<file path="src/rtl/ucsbece154a_dmem_pkg.sv">
// ----------------------------------------------------------------------------
// ucsbece154a_dmem_pkg
// Shared definitions for the data-memory arbiter and its picker:
//   - arbiter state encoding (IDLE, LOCK0, LOCK1)
//   - default memory depth and lock length
//   - requester port indices
//   - word-alignment helper
// Optional build macro used by the users of this package: DMEM_ARB_RR_EN.
// ----------------------------------------------------------------------------
package ucsbece154a_dmem_pkg;

  localparam int NUM_WORDS_DEF = 64;
  localparam int LOCK_MAX_DEF  = 15;

  // Port indices; also the encoding stored in last_grant.
  localparam logic PORT0 = 1'b0;
  localparam logic PORT1 = 1'b1;

  typedef enum logic [1:0] {
    ST_IDLE  = 2'd0,
    ST_LOCK0 = 2'd1,
    ST_LOCK1 = 2'd2
  } arb_state_t;

  // True when the byte offset selects the first byte of a word.
  function automatic logic is_word_aligned(input logic [1:0] byte_off);
    return (byte_off == 2'b00);
  endfunction

endpackage

</file>
<file path="src/rtl/ucsbece154a_rr_pick.sv">
// ----------------------------------------------------------------------------
// ucsbece154a_rr_pick
// Two-way picker used by the arbiter in its unlocked state.
//   i_req[1:0]    request vector, bit n = port n
//   i_last_grant  port that received the most recent grant
//   o_gnt[1:0]    one-hot grant (all zero when nothing requests)
// Build option DMEM_ARB_RR_EN:
//   defined   - a tie goes to the port that did not win last (round-robin)
//   undefined - a tie always goes to port 0; i_last_grant is ignored
// ----------------------------------------------------------------------------
module ucsbece154a_rr_pick
  import ucsbece154a_dmem_pkg::*;
(
  input  logic [1:0] i_req,
  input  logic       i_last_grant,
  output logic [1:0] o_gnt
);

`ifndef DMEM_ARB_RR_EN
  // Fixed priority never consults history.
  logic w_unused_last_grant;
  assign w_unused_last_grant = i_last_grant;
`endif

  // Grant selection: single requests win outright, ties resolved by build option.
  always_comb begin
    o_gnt = 2'b00;
    case (i_req)
      2'b01:   o_gnt = 2'b01;
      2'b10:   o_gnt = 2'b10;
`ifdef DMEM_ARB_RR_EN
      2'b11:   o_gnt = (i_last_grant == PORT0) ? 2'b10 : 2'b01;
`else
      2'b11:   o_gnt = 2'b01;
`endif
      default: o_gnt = 2'b00;
    endcase
  end

endmodule

</file>
<file path="src/rtl/ucsbece154a_dmem_arbiter.sv">
// ----------------------------------------------------------------------------
// ucsbece154a_dmem_arbiter
// Shares a single-port NUM_WORDS-word data memory between port 0 (core LSU)
// and port 1 (debug/DMA loader). One grant per cycle, combinational grant,
// registered one-cycle response. A requester may hold a lock to keep the
// memory across consecutive grants (read-modify-write); the lock is forcibly
// dropped after LOCK_MAX consecutive locked grants.
//
// Ports:
//   clk, rst_n_i              clock, synchronous active-low reset
//   reqN_i/weN_i/aN_i/wdN_i   request, write strobe, byte address, write data
//   lockN_i                   keep the grant after this access
//   gntN_o                    access accepted this cycle (combinational)
//   rvalidN_o                 response for port N, one cycle after its grant
//   rdata_o, err_o            registered read data / misalignment flag
//   mem_we_o/mem_a_o/mem_wd_o drive the memory; mem_rd_i is its async read
//
// Build option DMEM_ARB_RR_EN: round-robin instead of port-0 priority on
// unlocked ties (see ucsbece154a_rr_pick). Lock behaviour is the same.
// ----------------------------------------------------------------------------
module ucsbece154a_dmem_arbiter
  import ucsbece154a_dmem_pkg::*;
#(
  parameter int NUM_WORDS  = NUM_WORDS_DEF,
  parameter int ADDR_WIDTH = $clog2(NUM_WORDS),
  parameter int LOCK_MAX   = LOCK_MAX_DEF
) (
  input  logic        clk,
  input  logic        rst_n_i,
  input  logic        req0_i,
  input  logic        we0_i,
  input  logic [31:0] a0_i,
  input  logic [31:0] wd0_i,
  input  logic        lock0_i,
  output logic        gnt0_o,
  input  logic        req1_i,
  input  logic        we1_i,
  input  logic [31:0] a1_i,
  input  logic [31:0] wd1_i,
  input  logic        lock1_i,
  output logic        gnt1_o,
  output logic        rvalid0_o,
  output logic        rvalid1_o,
  output logic [31:0] rdata_o,
  output logic        err_o,
  output logic        mem_we_o,
  output logic [31:0] mem_a_o,
  output logic [31:0] mem_wd_o,
  input  logic [31:0] mem_rd_i
);

  localparam int LOCK_CW = $clog2(LOCK_MAX + 1);
  localparam logic [LOCK_CW-1:0] LOCK_MAX_C = LOCK_CW'(LOCK_MAX);
  localparam logic [LOCK_CW-1:0] CNT_ONE    = LOCK_CW'(1'b1);
  localparam logic [LOCK_CW-1:0] CNT_ZERO   = {LOCK_CW{1'b0}};

  arb_state_t         r_state;
  arb_state_t         w_state_nxt;
  logic               r_last_grant;
  logic               w_last_grant_nxt;
  logic [LOCK_CW-1:0] r_lock_cnt;
  logic [LOCK_CW-1:0] w_lock_cnt_nxt;
  logic [LOCK_CW-1:0] w_cnt_inc;

  // After a forced release the port that held the lock loses the next tie,
  // otherwise fixed priority would let port 0 re-lock immediately and
  // LOCK_MAX would not bound the other port's wait.
  logic               r_yield_valid;
  logic               w_yield_valid_nxt;
  logic               r_yield_port;
  logic               w_yield_port_nxt;

  logic [1:0]         w_pick_gnt;
  logic [1:0]         w_gnt;
  logic               w_any_gnt;
  logic               w_sel1;
  logic [31:0]        w_a_sel;
  logic               w_we_sel;
  logic               w_lock_sel;
  logic               w_aligned;

  logic               r_rvalid0;
  logic               r_rvalid1;
  logic [31:0]        r_rdata;
  logic               r_err;

  ucsbece154a_rr_pick u_pick (
    .i_req        ({req1_i, req0_i}),
    .i_last_grant (r_last_grant),
    .o_gnt        (w_pick_gnt)
  );

  // Grant decision: nothing in reset, picker (or yield) when idle, owner only when locked.
  always_comb begin
    w_gnt = 2'b00;
    if (!rst_n_i) begin
      w_gnt = 2'b00;
    end else begin
      case (r_state)
        ST_IDLE: begin
          if (r_yield_valid && req0_i && req1_i) begin
            w_gnt = (r_yield_port == PORT0) ? 2'b10 : 2'b01;
          end else begin
            w_gnt = w_pick_gnt;
          end
        end
        ST_LOCK0: w_gnt = {1'b0, req0_i};
        ST_LOCK1: w_gnt = {req1_i, 1'b0};
        default:  w_gnt = 2'b00;
      endcase
    end
  end

  assign w_any_gnt  = |w_gnt;
  assign w_sel1     = w_gnt[1];
  assign w_a_sel    = w_sel1 ? a1_i    : a0_i;
  assign w_we_sel   = w_sel1 ? we1_i   : we0_i;
  assign w_lock_sel = w_sel1 ? lock1_i : lock0_i;
  assign w_aligned  = is_word_aligned(w_a_sel[1:0]);

  // Locked-grant count this grant would reach; a grant from IDLE is the first.
  assign w_cnt_inc  = (r_state == ST_IDLE) ? CNT_ONE : (r_lock_cnt + CNT_ONE);

  assign gnt0_o    = w_gnt[0];
  assign gnt1_o    = w_gnt[1];
  assign mem_we_o  = w_any_gnt & w_we_sel & w_aligned;
  // Same bits as the selected address; the middle field is the word index
  // the attached memory decodes.
  assign mem_a_o   = {w_a_sel[31:ADDR_WIDTH+2], w_a_sel[ADDR_WIDTH+1:2], w_a_sel[1:0]};
  assign mem_wd_o  = w_sel1 ? wd1_i : wd0_i;

  // Next state, lock counter, yield marker and last_grant from this cycle's grant.
  always_comb begin
    w_state_nxt       = r_state;
    w_lock_cnt_nxt    = r_lock_cnt;
    w_yield_valid_nxt = r_yield_valid;
    w_yield_port_nxt  = r_yield_port;
    w_last_grant_nxt  = r_last_grant;
    if (w_any_gnt) begin
      w_last_grant_nxt  = w_sel1;
      w_yield_valid_nxt = 1'b0;
      if (w_lock_sel && (w_cnt_inc < LOCK_MAX_C)) begin
        w_state_nxt    = w_sel1 ? ST_LOCK1 : ST_LOCK0;
        w_lock_cnt_nxt = w_cnt_inc;
      end else begin
        w_state_nxt    = ST_IDLE;
        w_lock_cnt_nxt = CNT_ZERO;
        if (w_lock_sel) begin
          // Lock still requested but LOCK_MAX reached: forced release.
          w_yield_valid_nxt = 1'b1;
          w_yield_port_nxt  = w_sel1;
        end else begin
          w_yield_valid_nxt = 1'b0;
        end
      end
    end else begin
      if ((r_state == ST_LOCK0) || (r_state == ST_LOCK1)) begin
        w_state_nxt = r_state;
      end else begin
        w_state_nxt    = ST_IDLE;
        w_lock_cnt_nxt = CNT_ZERO;
      end
    end
  end

  // Arbitration state registers.
  always_ff @(posedge clk) begin
    if (!rst_n_i) begin
      r_state       <= ST_IDLE;
      r_last_grant  <= PORT1;
      r_lock_cnt    <= CNT_ZERO;
      r_yield_valid <= 1'b0;
      r_yield_port  <= PORT0;
    end else begin
      r_state       <= w_state_nxt;
      r_last_grant  <= w_last_grant_nxt;
      r_lock_cnt    <= w_lock_cnt_nxt;
      r_yield_valid <= w_yield_valid_nxt;
      r_yield_port  <= w_yield_port_nxt;
    end
  end

  // Response registers: strobe, read data (0 for writes) and misalignment flag.
  always_ff @(posedge clk) begin
    if (!rst_n_i) begin
      r_rvalid0 <= 1'b0;
      r_rvalid1 <= 1'b0;
      r_rdata   <= 32'h0000_0000;
      r_err     <= 1'b0;
    end else begin
      r_rvalid0 <= w_gnt[0];
      r_rvalid1 <= w_gnt[1];
      if (w_any_gnt && !w_we_sel) begin
        r_rdata <= mem_rd_i;
      end else begin
        r_rdata <= 32'h0000_0000;
      end
      r_err     <= w_any_gnt & ~w_aligned;
    end
  end

  assign rvalid0_o = r_rvalid0;
  assign rvalid1_o = r_rvalid1;
  assign rdata_o   = r_rdata;
  assign err_o     = r_err;

endmodule

</file>
<file path="config.mk">
export PLATFORM = ihp-sg13g2
export DESIGN_NAME = ucsbece154a_dmem_arbiter
export DESIGN_NICKNAME = d
export VERILOG_FILES = /design/src/rtl/ucsbece154a_dmem_pkg.sv /design/src/rtl/ucsbece154a_rr_pick.sv /design/src/rtl/ucsbece154a_dmem_arbiter.sv
export SDC_FILE = /design/constraint.sdc
export NUM_CORES = 1
export LEC_CHECK = 0
export ABC_AREA = 1
export BUFFER_PORTS_ARGS = -buffer_cell sg13g2_buf_2
export CORE_MARGIN = 24
export CORE_UTILIZATION = 36
export DETAILED_ROUTE_END_ITERATION = 6
export PLACE_DENSITY = 0.78
export SETUP_SLACK_MARGIN = 0.3
export SLEW_MARGIN = 20
export SYNTH_ARGS = -nofsm -noshare
export SYNTH_HDL_FRONTEND = slang
export SYNTH_SLANG_ARGS = --single-unit
</file>
<file path="constraint.sdc">
create_clock -name clk -period 3.25 [get_ports clk]
set_input_delay 0.325 -clock clk [delete_from_list [all_inputs] [get_ports clk]]
set_output_delay 0.325 -clock clk [all_outputs]
set_load 0.03 [all_outputs]
</file>
==> results.yml, run 1 <==
timing:
  relSlewSlack_pct: 90.0
  timing.hold.ws_ns: 0.253
  setup_violations: 0
  drv_fanout: 0
  min_period_ns: 2.29
  worst_slack_ns: 0.964
  timing.final.crit_share_pct: 70.3
  tns_ns: 0
  hold_viol: 0
  slew_viol_final: 0
  fin_skew_ns: 0.00610
  clock.fmax_mhz: 437
  tightest_slew_ns: 0.251
  rsz0062_at_grt: "no"
cts:
  root_buffer: "buf_4"
  hold_buffers: 0
  clk_latency_ns: 0.23
  clk_pin_slew_worst_paths_ns: 0.05
  clockBufferDepth: 2
  cts.sinks: 43
  h-tree-depth: 3
  cts_setup_buffers: 0
  cts_resized: 0
  cts_made_buffers: 9
  cts_tree: "built"
logic_synthesis:
  synth-main-ff-cell: "dfrbpq_1"
  ys_ff_latch: 43
  synth_top_area_share_pct: 44.7
  yosys_warnings: 1
  yosys.area.top_type: "dfrbpq_1"
  synth.avg_cell_area_um2: 19.0
  synth_cell_type_count: 22
  synthCells: 248
  synthesis.area_mm2: 0.00472
  synth.most_common_cell: "mux2_1"
  seq_area_frac_synth_pct: 44.7
  synth_commonest_cells: "mux2_1, dfrbpq_1, nor2b_2"
  synth_area_leaders: "dfrbpq_1, mux2_1, nor2b_2"
critical_path:
  path_delay_family: "buffers and inverters"
  reg2reg_from: "r_state[0]"
  cp_cell_sequence: "nor2_2 > nand2_2 > nand2_2 > nand2_2 > buf_1 > buf_1 > buf_1 > buf_1 > mux2_1 > buf_2"
  endpoint_kind: "output port"
  reg2reg_to: "rdata_o[0]"
  path_buf_inv: 5
  rrSetupSlack_ns: 1.56
  reg2regPathDepth: 10
  crit_required_ns: 2.92
  worstSetupPathType: "reg2out"
  critPathLaunch: "r_state[0]"
  critPathMaxFanout: 8
  cp_data_arrival_time_ns: 1.96
  cpPeakStageDelay_ns: 0.26
  path_common_cell: "buf_1"
  cpMaxStageDelayCell: "buf_1"
  startpoint_type: "flip-flop"
floorplan:
  die_height_um: 162
  die-area_mm2: 0.0264
  n_tap_cell: 0
  io_pins: 270
  rows: 29
  dieWidth_um: 162
  core_area_mm2: 0.0125
  start_util_pct: 37.7
pwr:
  total_power_mw: 1.28
  comb_power_share_pct: 24.9
  p_switching_mw: 0.288
  p_per_area_mw_per_mm2: 172
  netSwitchingFraction_pct: 22.4
  irDropWorstVdd_mv: 2.53
  p_int_mw: 0.995
  p_leak_nw: 371
  p_seq_share_pct: 57.9
  clock_power_share_pct: 17.2
drt:
  ant_nets: 0
  finalWirelength_mm: 19.6
  wl_metal4_um: 185
  viasPerCell: 4.66
  vias: 2690
  wl_metal3_mm: 10.9
  wl_metal2_mm: 8.58
  firstDrtPassIters: 4
  route.detailed.drc: 0
  top_layer: "Metal4"
  routedWlPerCell_um: 34.0
  drt-initial-drc-count: 134
placement:
  dp_slack_ns: 1.07
  place_area_mm2: 0.00730
  hpwl_mm: 17.9
  gp_congestion: 0.782
  io_buffers: 269
  place_inst: 563
job:
  maxCapViolCount: 0
global_routing:
  grt_max_degree: 9
  grt_pass1_vias: 3022
  gr-total-overflow: 0
  grt_pass1_wl_mm: 26.3
  antenna_found_initial: 0
  grt_usage_pct: 9.84
min_path:
  holdCritStartpoint: "mem_rd_i[16]"
  min_path_cells: 2
  hold_path.class: "in2reg"
  holdPathEnd: "rdata_o[16]"
finish:
  post-route-cell-area_mm2: 0.00746
  finish.utilization_pct: 59.6
  final_nets: 742
  areaGrowthSynthToFinish_pct: 58.2
  stdcell_count: 577
  drive_above_1_share_pct: 55.1
  num_antenna_cells: 0
outcome:
  status: "finished clean"
## registers in the layout (all words and copies together), names as in the netlist
signal,flops
r_yield_valid,1
r_lock_cnt,4
r_yield_port,1
rvalid1_o,1
r_state,2
err_o,1
rvalid0_o,1
rdata_o,32
## cell type report
| class | instances | area (um^2) |
|---|---|---|
| sequential | 43 | 2110 |
| timing repair buffer | 285 | 2560 |
| fill | 679 | 5060 |
| clock buffer | 9 | 131 |
| inverter | 16 | 90.7 |
| tie | 43 | 312 |
| clock inverter | 5 | 27.2 |
| multi-input combinational | 176 | 2240 |
## worst max path at each step
stage                  endpoint  slack [ns]  depth (start not counted)
global placement    mem_wd_o[8]        1.13                         11
CTS                 mem_a_o[21]        0.97                         10
global route        mem_wd_o[8]        0.78                         11
floorplan              mem_we_o        1.65                         10
detailed placement  mem_wd_o[4]        1.07                         11
finish              mem_a_o[21]        0.96                         10
## cell families (layout without fill, tap and decap cells)
family / count (synthesis) / in the layout / share of synthesized area, %
compound gates: 15 / 15 / 2.89
other cells: 1 / 43 / 0.154
mux: 62 / 62 / 23.9
simple gates: 99 / 99 / 20.7
buf+inv: 28 / 315 / 7.77
flops: 43 / 43 / 44.7
## placed cells by master (no fill, tap or decap)
cell type    n
buf_2      269
mux2_1      62
dfrbpq_1    43
tiehi       43
nor2b_2     30
nand2_1     24
inv_1       19
buf_1       16
nand3_1     11
a21oi_1     11
nor2b_1     11
nor2_1       9
buf_4        9
nand2_2      4
nand2b_1     4
o21ai_1      4
inv_2        2
nor2_2       2
nor3_2       1
nand2b_2     1
nor3_1       1
nand3b_1     1
## power by group through the flow
stage | Sequential (mW) | Clock [mW] | Combinational (mW)
floorplan | 0.770 | 0 | 0.165
global placement | 0.752 | 0 | 0.314
finish | 0.743 | 0.221 | 0.319
CTS | 0.743 | 0.229 | 0.319
detailed placement | 0.752 | 0 | 0.318
global route | 0.744 | 0.250 | 0.339
## metal layers
| metal | vias to the layer above | global-route usage [%] |
|---|---|---|
| Metal4 | 0 | 0.0687 |
| Metal2 | 1170 | 20.1 |
| Metal5 | - | 0 |
| Metal3 | 53 | 19.2 |
| Metal1 | 1467 | - |
Power figures use the tool's default switching activity.
==> inputs of run 2 (changes only) <==
--- a/config.mk
+++ b/config.mk
@@ -5,12 +5,12 @@
 export SDC_FILE = /design/constraint.sdc
 export NUM_CORES = 1
 export LEC_CHECK = 0
-export ABC_AREA = 1
+export ABC_AREA = 0
 export BUFFER_PORTS_ARGS = -buffer_cell sg13g2_buf_2
 export CORE_MARGIN = 24
 export CORE_UTILIZATION = 36
 export DETAILED_ROUTE_END_ITERATION = 6
-export PLACE_DENSITY = 0.78
+export PLACE_DENSITY = 0.79
 export SETUP_SLACK_MARGIN = 0.3
 export SLEW_MARGIN = 20
 export SYNTH_ARGS = -nofsm -noshare
==> constraint.sdc (replaced) <==
create_clock -name clk -period 2.4 [get_ports clk]
set_input_delay 0.24 -clock clk [delete_from_list [all_inputs] [get_ports clk]]
set_output_delay 0.24 -clock clk [all_outputs]
set_load 0.03 [all_outputs]
==> run 2 against run 1 <==
Net effect:
- synthesized cell count down 4.8%
- wire length decreased by 1.8%
- cell area decreased by 0.80%
- cell count fell by 1.9%
- total power increased by 35%
- critical path type unchanged
- area after synthesis decreased by 3.1%
- sequential power is 36% higher
- critical endpoint is now mem_a_o[26]
- non-clock buffer count increased by 3
- first-iteration DRC count shrank 3.0%
==> results.yml, run 2 <==
timing:
  fin_skew_ns: 0.00605
  slew_viol_final: 0
  tightest_slew_ns: 0.375
  setup_violations: 0
  drv_fanout: 0
  timing.final.crit_share_pct: 76.8
  relSlewSlack_pct: 85.0
  clock.fmax_mhz: 542
  tns_ns: 0
  hold_viol: 0
  rsz0062_at_grt: "no"
  min_period_ns: 1.84
critical_path:
  cp_cell_sequence: "nor2b_2 > a21oi_2 > buf_1 > buf_1 > mux2_1 > buf_2"
  path_delay_family: "buffers and inverters"
  reg2reg_from: "r_state[1]"
  worstSetupPathType: "reg2out"
  reg2regPathDepth: 7
  critPathCapture: "mem_a_o[26]"
  startpoint_type: "flip-flop"
  cpMaxStageDelayCell: "dfrbpq_1"
  cp_data_arrival_time_ns: 1.60
  rrSetupSlack_ns: 0.93
  critPathMaxFanout: 8
  path_common_cell: "buf_1"
  cpPeakStageDelay_ns: 0.27
  reg2reg_to: "r_state[0]"
  crit_cells: 6
  endpoint_kind: "output port"
  crit_required_ns: 2.16
  path_buf_inv: 3
  critPathLaunch: "r_state[1]"
pwr:
  p_per_area_mw_per_mm2: 234
  p_leak_nw: 360
  irDropWorstVdd_mv: 3.01
finish:
  largest_register_ffs: 32
  final_cell_mix: "buf_2, mux2_1, dfrbpq_1, tiehi, and2_1"
  num_antenna_cells: 0
  drive_above_1_share_pct: 49.8
  stdcell_count: 566
  post-route-cell-area_mm2: 0.00740
  final_nets: 731
  final_common_cell: "buf_2"
  areaGrowthSynthToFinish_pct: 61.9
logic_synthesis:
  synth_top_area_share_pct: 46.1
  synthesis.area_mm2: 0.00457
  ys_ff_latch: 43
  synthCells: 236
  synth.most_common_cell: "mux2_1"
  synth_cell_type_count: 27
  synth.avg_cell_area_um2: 19.4
  synth_area_leaders: "dfrbpq_1, mux2_1, and2_1"
  synth-main-ff-cell: "dfrbpq_1"
  yosys.area.top_type: "dfrbpq_1"
  yosys_warnings: 1
  synth_commonest_cells: "mux2_1, dfrbpq_1, and2_1"
  seq_area_frac_synth_pct: 46.1
placement:
  gp_congestion: 0.741
  place_inst: 552
  io_buffers: 269
  place_area_mm2: 0.00724
  hpwl_mm: 17.2
cts:
  root_buffer: "buf_4"
  cts_resized: 0
  clockBufferDepth: 2
  h-tree-depth: 3
  cts.sinks: 43
  cts_made_buffers: 9
  clk_pin_slew_worst_paths_ns: 0.05
  cts_tree: "built"
  cts_setup_buffers: 0
  clk_latency_ns: 0.23
  hold_buffers: 0
global_routing:
  grt_usage_pct: 9.70
  gr-total-overflow: 0
  grtUsagemetal4_pct: 0
  busiest_layer: "Metal2"
  antenna_found_initial: 0
  grt_max_degree: 9
  use_metal2_pct: 19.6
  grt_pass1_vias: 2998
  metal3_usage_pct: 19.1
  grt_pass1_wl_mm: 25.9
drt:
  viasPerCell: 4.78
  route.detailed.drc: 0
  drt-initial-drc-count: 130
  routedWlPerCell_um: 34.1
  finalWirelength_mm: 19.3
  ant_nets: 0
  vias: 2705
  firstDrtPassIters: 5
floorplan:
  die_height_um: 161
  io_pins: 270
  die-area_mm2: 0.0258
  rows: 29
  n_tap_cell: 0
  core_area_mm2: 0.0123
  dieWidth_um: 161
  start_util_pct: 37.1
outcome:
  status: "finished clean"
min_path:
  hold_path.class: "in2reg"
job:
  maxCapViolCount: 0
==> run 2: cell types whose count changed in the layout (fill, tap and decap cells not counted), sizes merged, moves of 3 or more <==
cell,delta
nand3,-7
nor2,-3
mux2,+6
and2,+35
buf,+3
nand4,+3
nor2b,-34
inv,-12
nand2,-20
nand2b,+6
a22oi,+3
==> run 2: layer usage <==
metal	share of wire (%)	wire length (um)	vias to the layer above
Metal1	-	-	1460
Metal2	42	8170	1172
Metal3	55	10700	71
Metal4	2.1	409	2
Metal5	0.031	6	-
==> run 2: worst reg2reg max path: stages (launching register included) <==
cell and delay, ns:
dfrbpq_1 0.27, nor2b_2 0.09, a21oi_2 0.18, buf_1 0.23
buf_1 0.18, mux2_2 0.16, nand3_1 0.12, a21oi_1 0.10
==> run 2: area by class of cell <==
type,instances,area (um^2)
timing repair buffer,288,2580
clock buffer,9,131
fill,653,4910
tie,43,312
inverter,4,21.8
multi-input combinational,174,2220
sequential,43,2110
clock inverter,5,27.2
==> run 2: kinds of logic after synthesis <==
group	synth area share, %
simple gates	16.1
mux	27.0
flops	46.1
compound gates	5.20
buf+inv	5.12
xor+xnor	0.318
other cells	0.159
==> run 2: worst min path at each step <==
stage            startpoint            to  slack [ns]  cells past startpoint
2_1_floorplan  r_yield_port  r_yield_port        0.29                      2
3_3_place_gp   r_yield_port  r_yield_port        0.31                      2
3_5_place_dp   r_yield_port  r_yield_port        0.32                      2
4_1_cts        mem_rd_i[21]   rdata_o[21]        0.15                      2
5_1_grt        mem_rd_i[21]   rdata_o[21]        0.13                      2
6_report       mem_rd_i[21]   rdata_o[21]        0.16                      2
==> run 2: where the power goes <==
| group | total (mW) | internal (mW) | switching [mW] |
|---|---|---|---|
| combinational | 0.416 | 0.194 | 0.222 |
| clock | 0.307 | 0.144 | 0.162 |
| sequential | 1.01 | 0.999 | 0.00646 |
==> run 2: through the flow <==
stage                     setup WS, ns  hold slack (ns)  power [mW]  util, %
final                            0.556            0.156        1.73     60.1
after global routing             0.410            0.132        1.80     60.1
after CTS                        0.539            0.150        1.73     60.1
after detailed placement         0.696            0.322        1.43     58.8
after global placement           0.742            0.311        1.42     58.8
after floorplan                   1.12            0.290        1.24        -
==> inputs of run 3 (changes only) <==
--- a/config.mk
+++ b/config.mk
@@ -10,7 +10,7 @@
 export CORE_MARGIN = 24
 export CORE_UTILIZATION = 36
 export DETAILED_ROUTE_END_ITERATION = 6
-export PLACE_DENSITY = 0.79
+export PLACE_DENSITY = 0.82
 export SETUP_SLACK_MARGIN = 0.3
 export SLEW_MARGIN = 20
 export SYNTH_ARGS = -nofsm -noshare
==> constraint.sdc (replaced) <==
create_clock -name clk -period 1.5 [get_ports clk]
set_input_delay 0.15 -clock clk [delete_from_list [all_inputs] [get_ports clk]]
set_output_delay 0.15 -clock clk [all_outputs]
set_load 0.03 [all_outputs]
==> run 3 against run 2 <==
Net effect:
- core utilization is 7.7 points higher
- critical path type unchanged
- total power is 69% higher
- die area stayed put
==> results.yml, run 3 (synthesized netlist as in run 2, its figures left out) <==
drt:
  viasPerCell: 5.29
  vias: 3113
  route.detailed.drc: 0
  ant_nets: 0
  wl_metal3_mm: 11.6
  routedWlPerCell_um: 37.6
  wl_metal2_mm: 9.83
  finalWirelength_mm: 22.1
  drt-initial-drc-count: 172
  wl_metal4_um: 695
  firstDrtPassIters: 4
timing:
  relSlewSlack_pct: 92.9
  slew_viol_final: 0
  drv_fanout: 0
  hold_viol: 0
  setup_violations: 0
  rsz0062_at_grt: "yes"
  tightest_slew_ns: 0.178
  tns_ns: 0
  clock.fmax_mhz: 725
  min_period_ns: 1.38
  timing.hold.ws_ns: 0.0665
  fin_skew_ns: 0.00730
  timing.final.crit_share_pct: 91.9
  worst_slack_ns: 0.121
global_routing:
  grt_usage_pct: 10.5
  grt_pass1_wl_mm: 28.0
  antenna_found_initial: 0
  grt_pass1_vias: 3085
  grt_max_degree: 9
  gr-total-overflow: 0
placement:
  place_inst: 557
  gp_congestion: 0.775
  io_buffers: 269
  hpwl_mm: 17.2
  dp_slack_ns: 0.151
  place_area_mm2: 0.00730
pwr:
  p_leak_nw: 334
  p_switching_mw: 0.669
  clock_power_share_pct: 16.8
  comb_power_share_pct: 28.2
  p_seq_share_pct: 55.0
  p_int_mw: 2.25
  irDropWorstVdd_mv: 6.25
  p_per_area_mw_per_mm2: 350
  netSwitchingFraction_pct: 22.9
cts:
  clockBufferDepth: 2
  h-tree-depth: 3
  cts_tree: "built"
  hold_buffers: 0
  root_buffer: "buf_4"
  cts_made_buffers: 9
  clk_latency_ns: 0.23
  cts.sinks: 43
  clk_pin_slew_worst_paths_ns: 0.05
critical_path:
  endpoint_kind: "output port"
  cp_cell_sequence: "nand3b_1 > a21oi_2 > buf_8 > buf_1 > buf_8 > mux2_1 > buf_4"
  cp_data_arrival_time_ns: 1.23
  critPathMaxFanout: 7
  worstSetupPathType: "reg2out"
  cpMaxStageDelayCell: "dfrbpq_1"
  cpPeakStageDelay_ns: 0.18
  startpoint_type: "flip-flop"
  crit_required_ns: 1.35
  path_common_cell: "buf_8"
finish:
  num_antenna_cells: 0
  multi_input_area_mm2: 0.00224
  final_nets: 753
  largest_register_ffs: 32
  final_cell_mix: "buf_2, buf_4, mux2_1, tiehi, dfrbpq_1"
  post-route-cell-area_mm2: 0.00835
  stdcell_count: 588
  areaGrowthSynthToFinish_pct: 82.7
  final_common_cell: "buf_2"
  nFillCells: 542
  final-seq-area_mm2: 0.00211
  drive_above_1_share_pct: 52.9
outcome:
  status: "finished clean"
floorplan:
  io_pins: 270
  die-area_mm2: 0.0258
  dieWidth_um: 161
  start_util_pct: 37.1
  die_height_um: 161
  n_tap_cell: 0
  rows: 29
  core_area_mm2: 0.0123
job:
  maxCapViolCount: 0
min_path:
  hold_path.class: "in2reg"
## run 3: changes by cell type in the layout (fill, tap and decap cells not counted), moves of 2 or more
cell,change
buf_1,-2
buf_8,+17
buf_2,-59
a21oi_2,+2
buf_16,+4
buf_4,+62
a21oi_1,-2
## run 3: per-layer routing
layer | GRT usage (%) | share of wire [%]
Metal5 | 0 | 0.063
Metal4 | 0.139 | 3.1
Metal3 | 20.0 | 52
Metal2 | 22.0 | 44
## run 3: through the flow
step,power [mW],utilization [%]
after floorplan,1.99,-
after global placement,2.28,59.3
after detailed placement,2.30,59.3
after CTS,2.87,65.4
after global routing,3.02,67.8
final,2.92,67.8
## run 3: final timing paths
path	from	end	slack (ns)	cells past startpoint
max	r_state[0]	mem_wd_o[29]	0.12	7
min reg2reg	r_lock_cnt[2]	r_lock_cnt[2]	0.34	2
min	mem_rd_i[2]	rdata_o[2]	0.07	2
max reg2reg	r_state[0]	rdata_o[7]	0.30	7
## run 3: area by class of cell
cell class,count,share of cell area (%)
sequential,43,25.2
timing repair buffer,310,42.0
clock buffer,9,1.56
clock inverter,5,0.326
tie,43,3.74
multi-input combinational,174,26.8
inverter,4,0.261
## run 3: power groups by stage
stage,Clock (mW),Combinational (mW),Sequential (mW)
after CTS,0.504,0.761,1.61
final,0.491,0.823,1.61
after global placement,0,0.657,1.63
after detailed placement,0,0.670,1.63
after global routing,0.554,0.860,1.61
after floorplan,0,0.328,1.66
## run 3: repair_timing
| action | 4_1_cts | 5_1_grt |
|---|---|---|
| pin swaps | 0 | 6 |
| setup buffers | 4 | 13 |
| gates cloned | 0 | 0 |
| gates resized for setup | 94 | 23 |
| endpoints found under the setup margin | 101 | 102 |
## run 3: worst max-delay path: cells and delay by family (launching register included)
kind,cells,cell delay [ns]
mux,1,0.17
simple gates,1,0.15
buf+inv,4,0.40
compound gates,1,0.10
flops,1,0.18
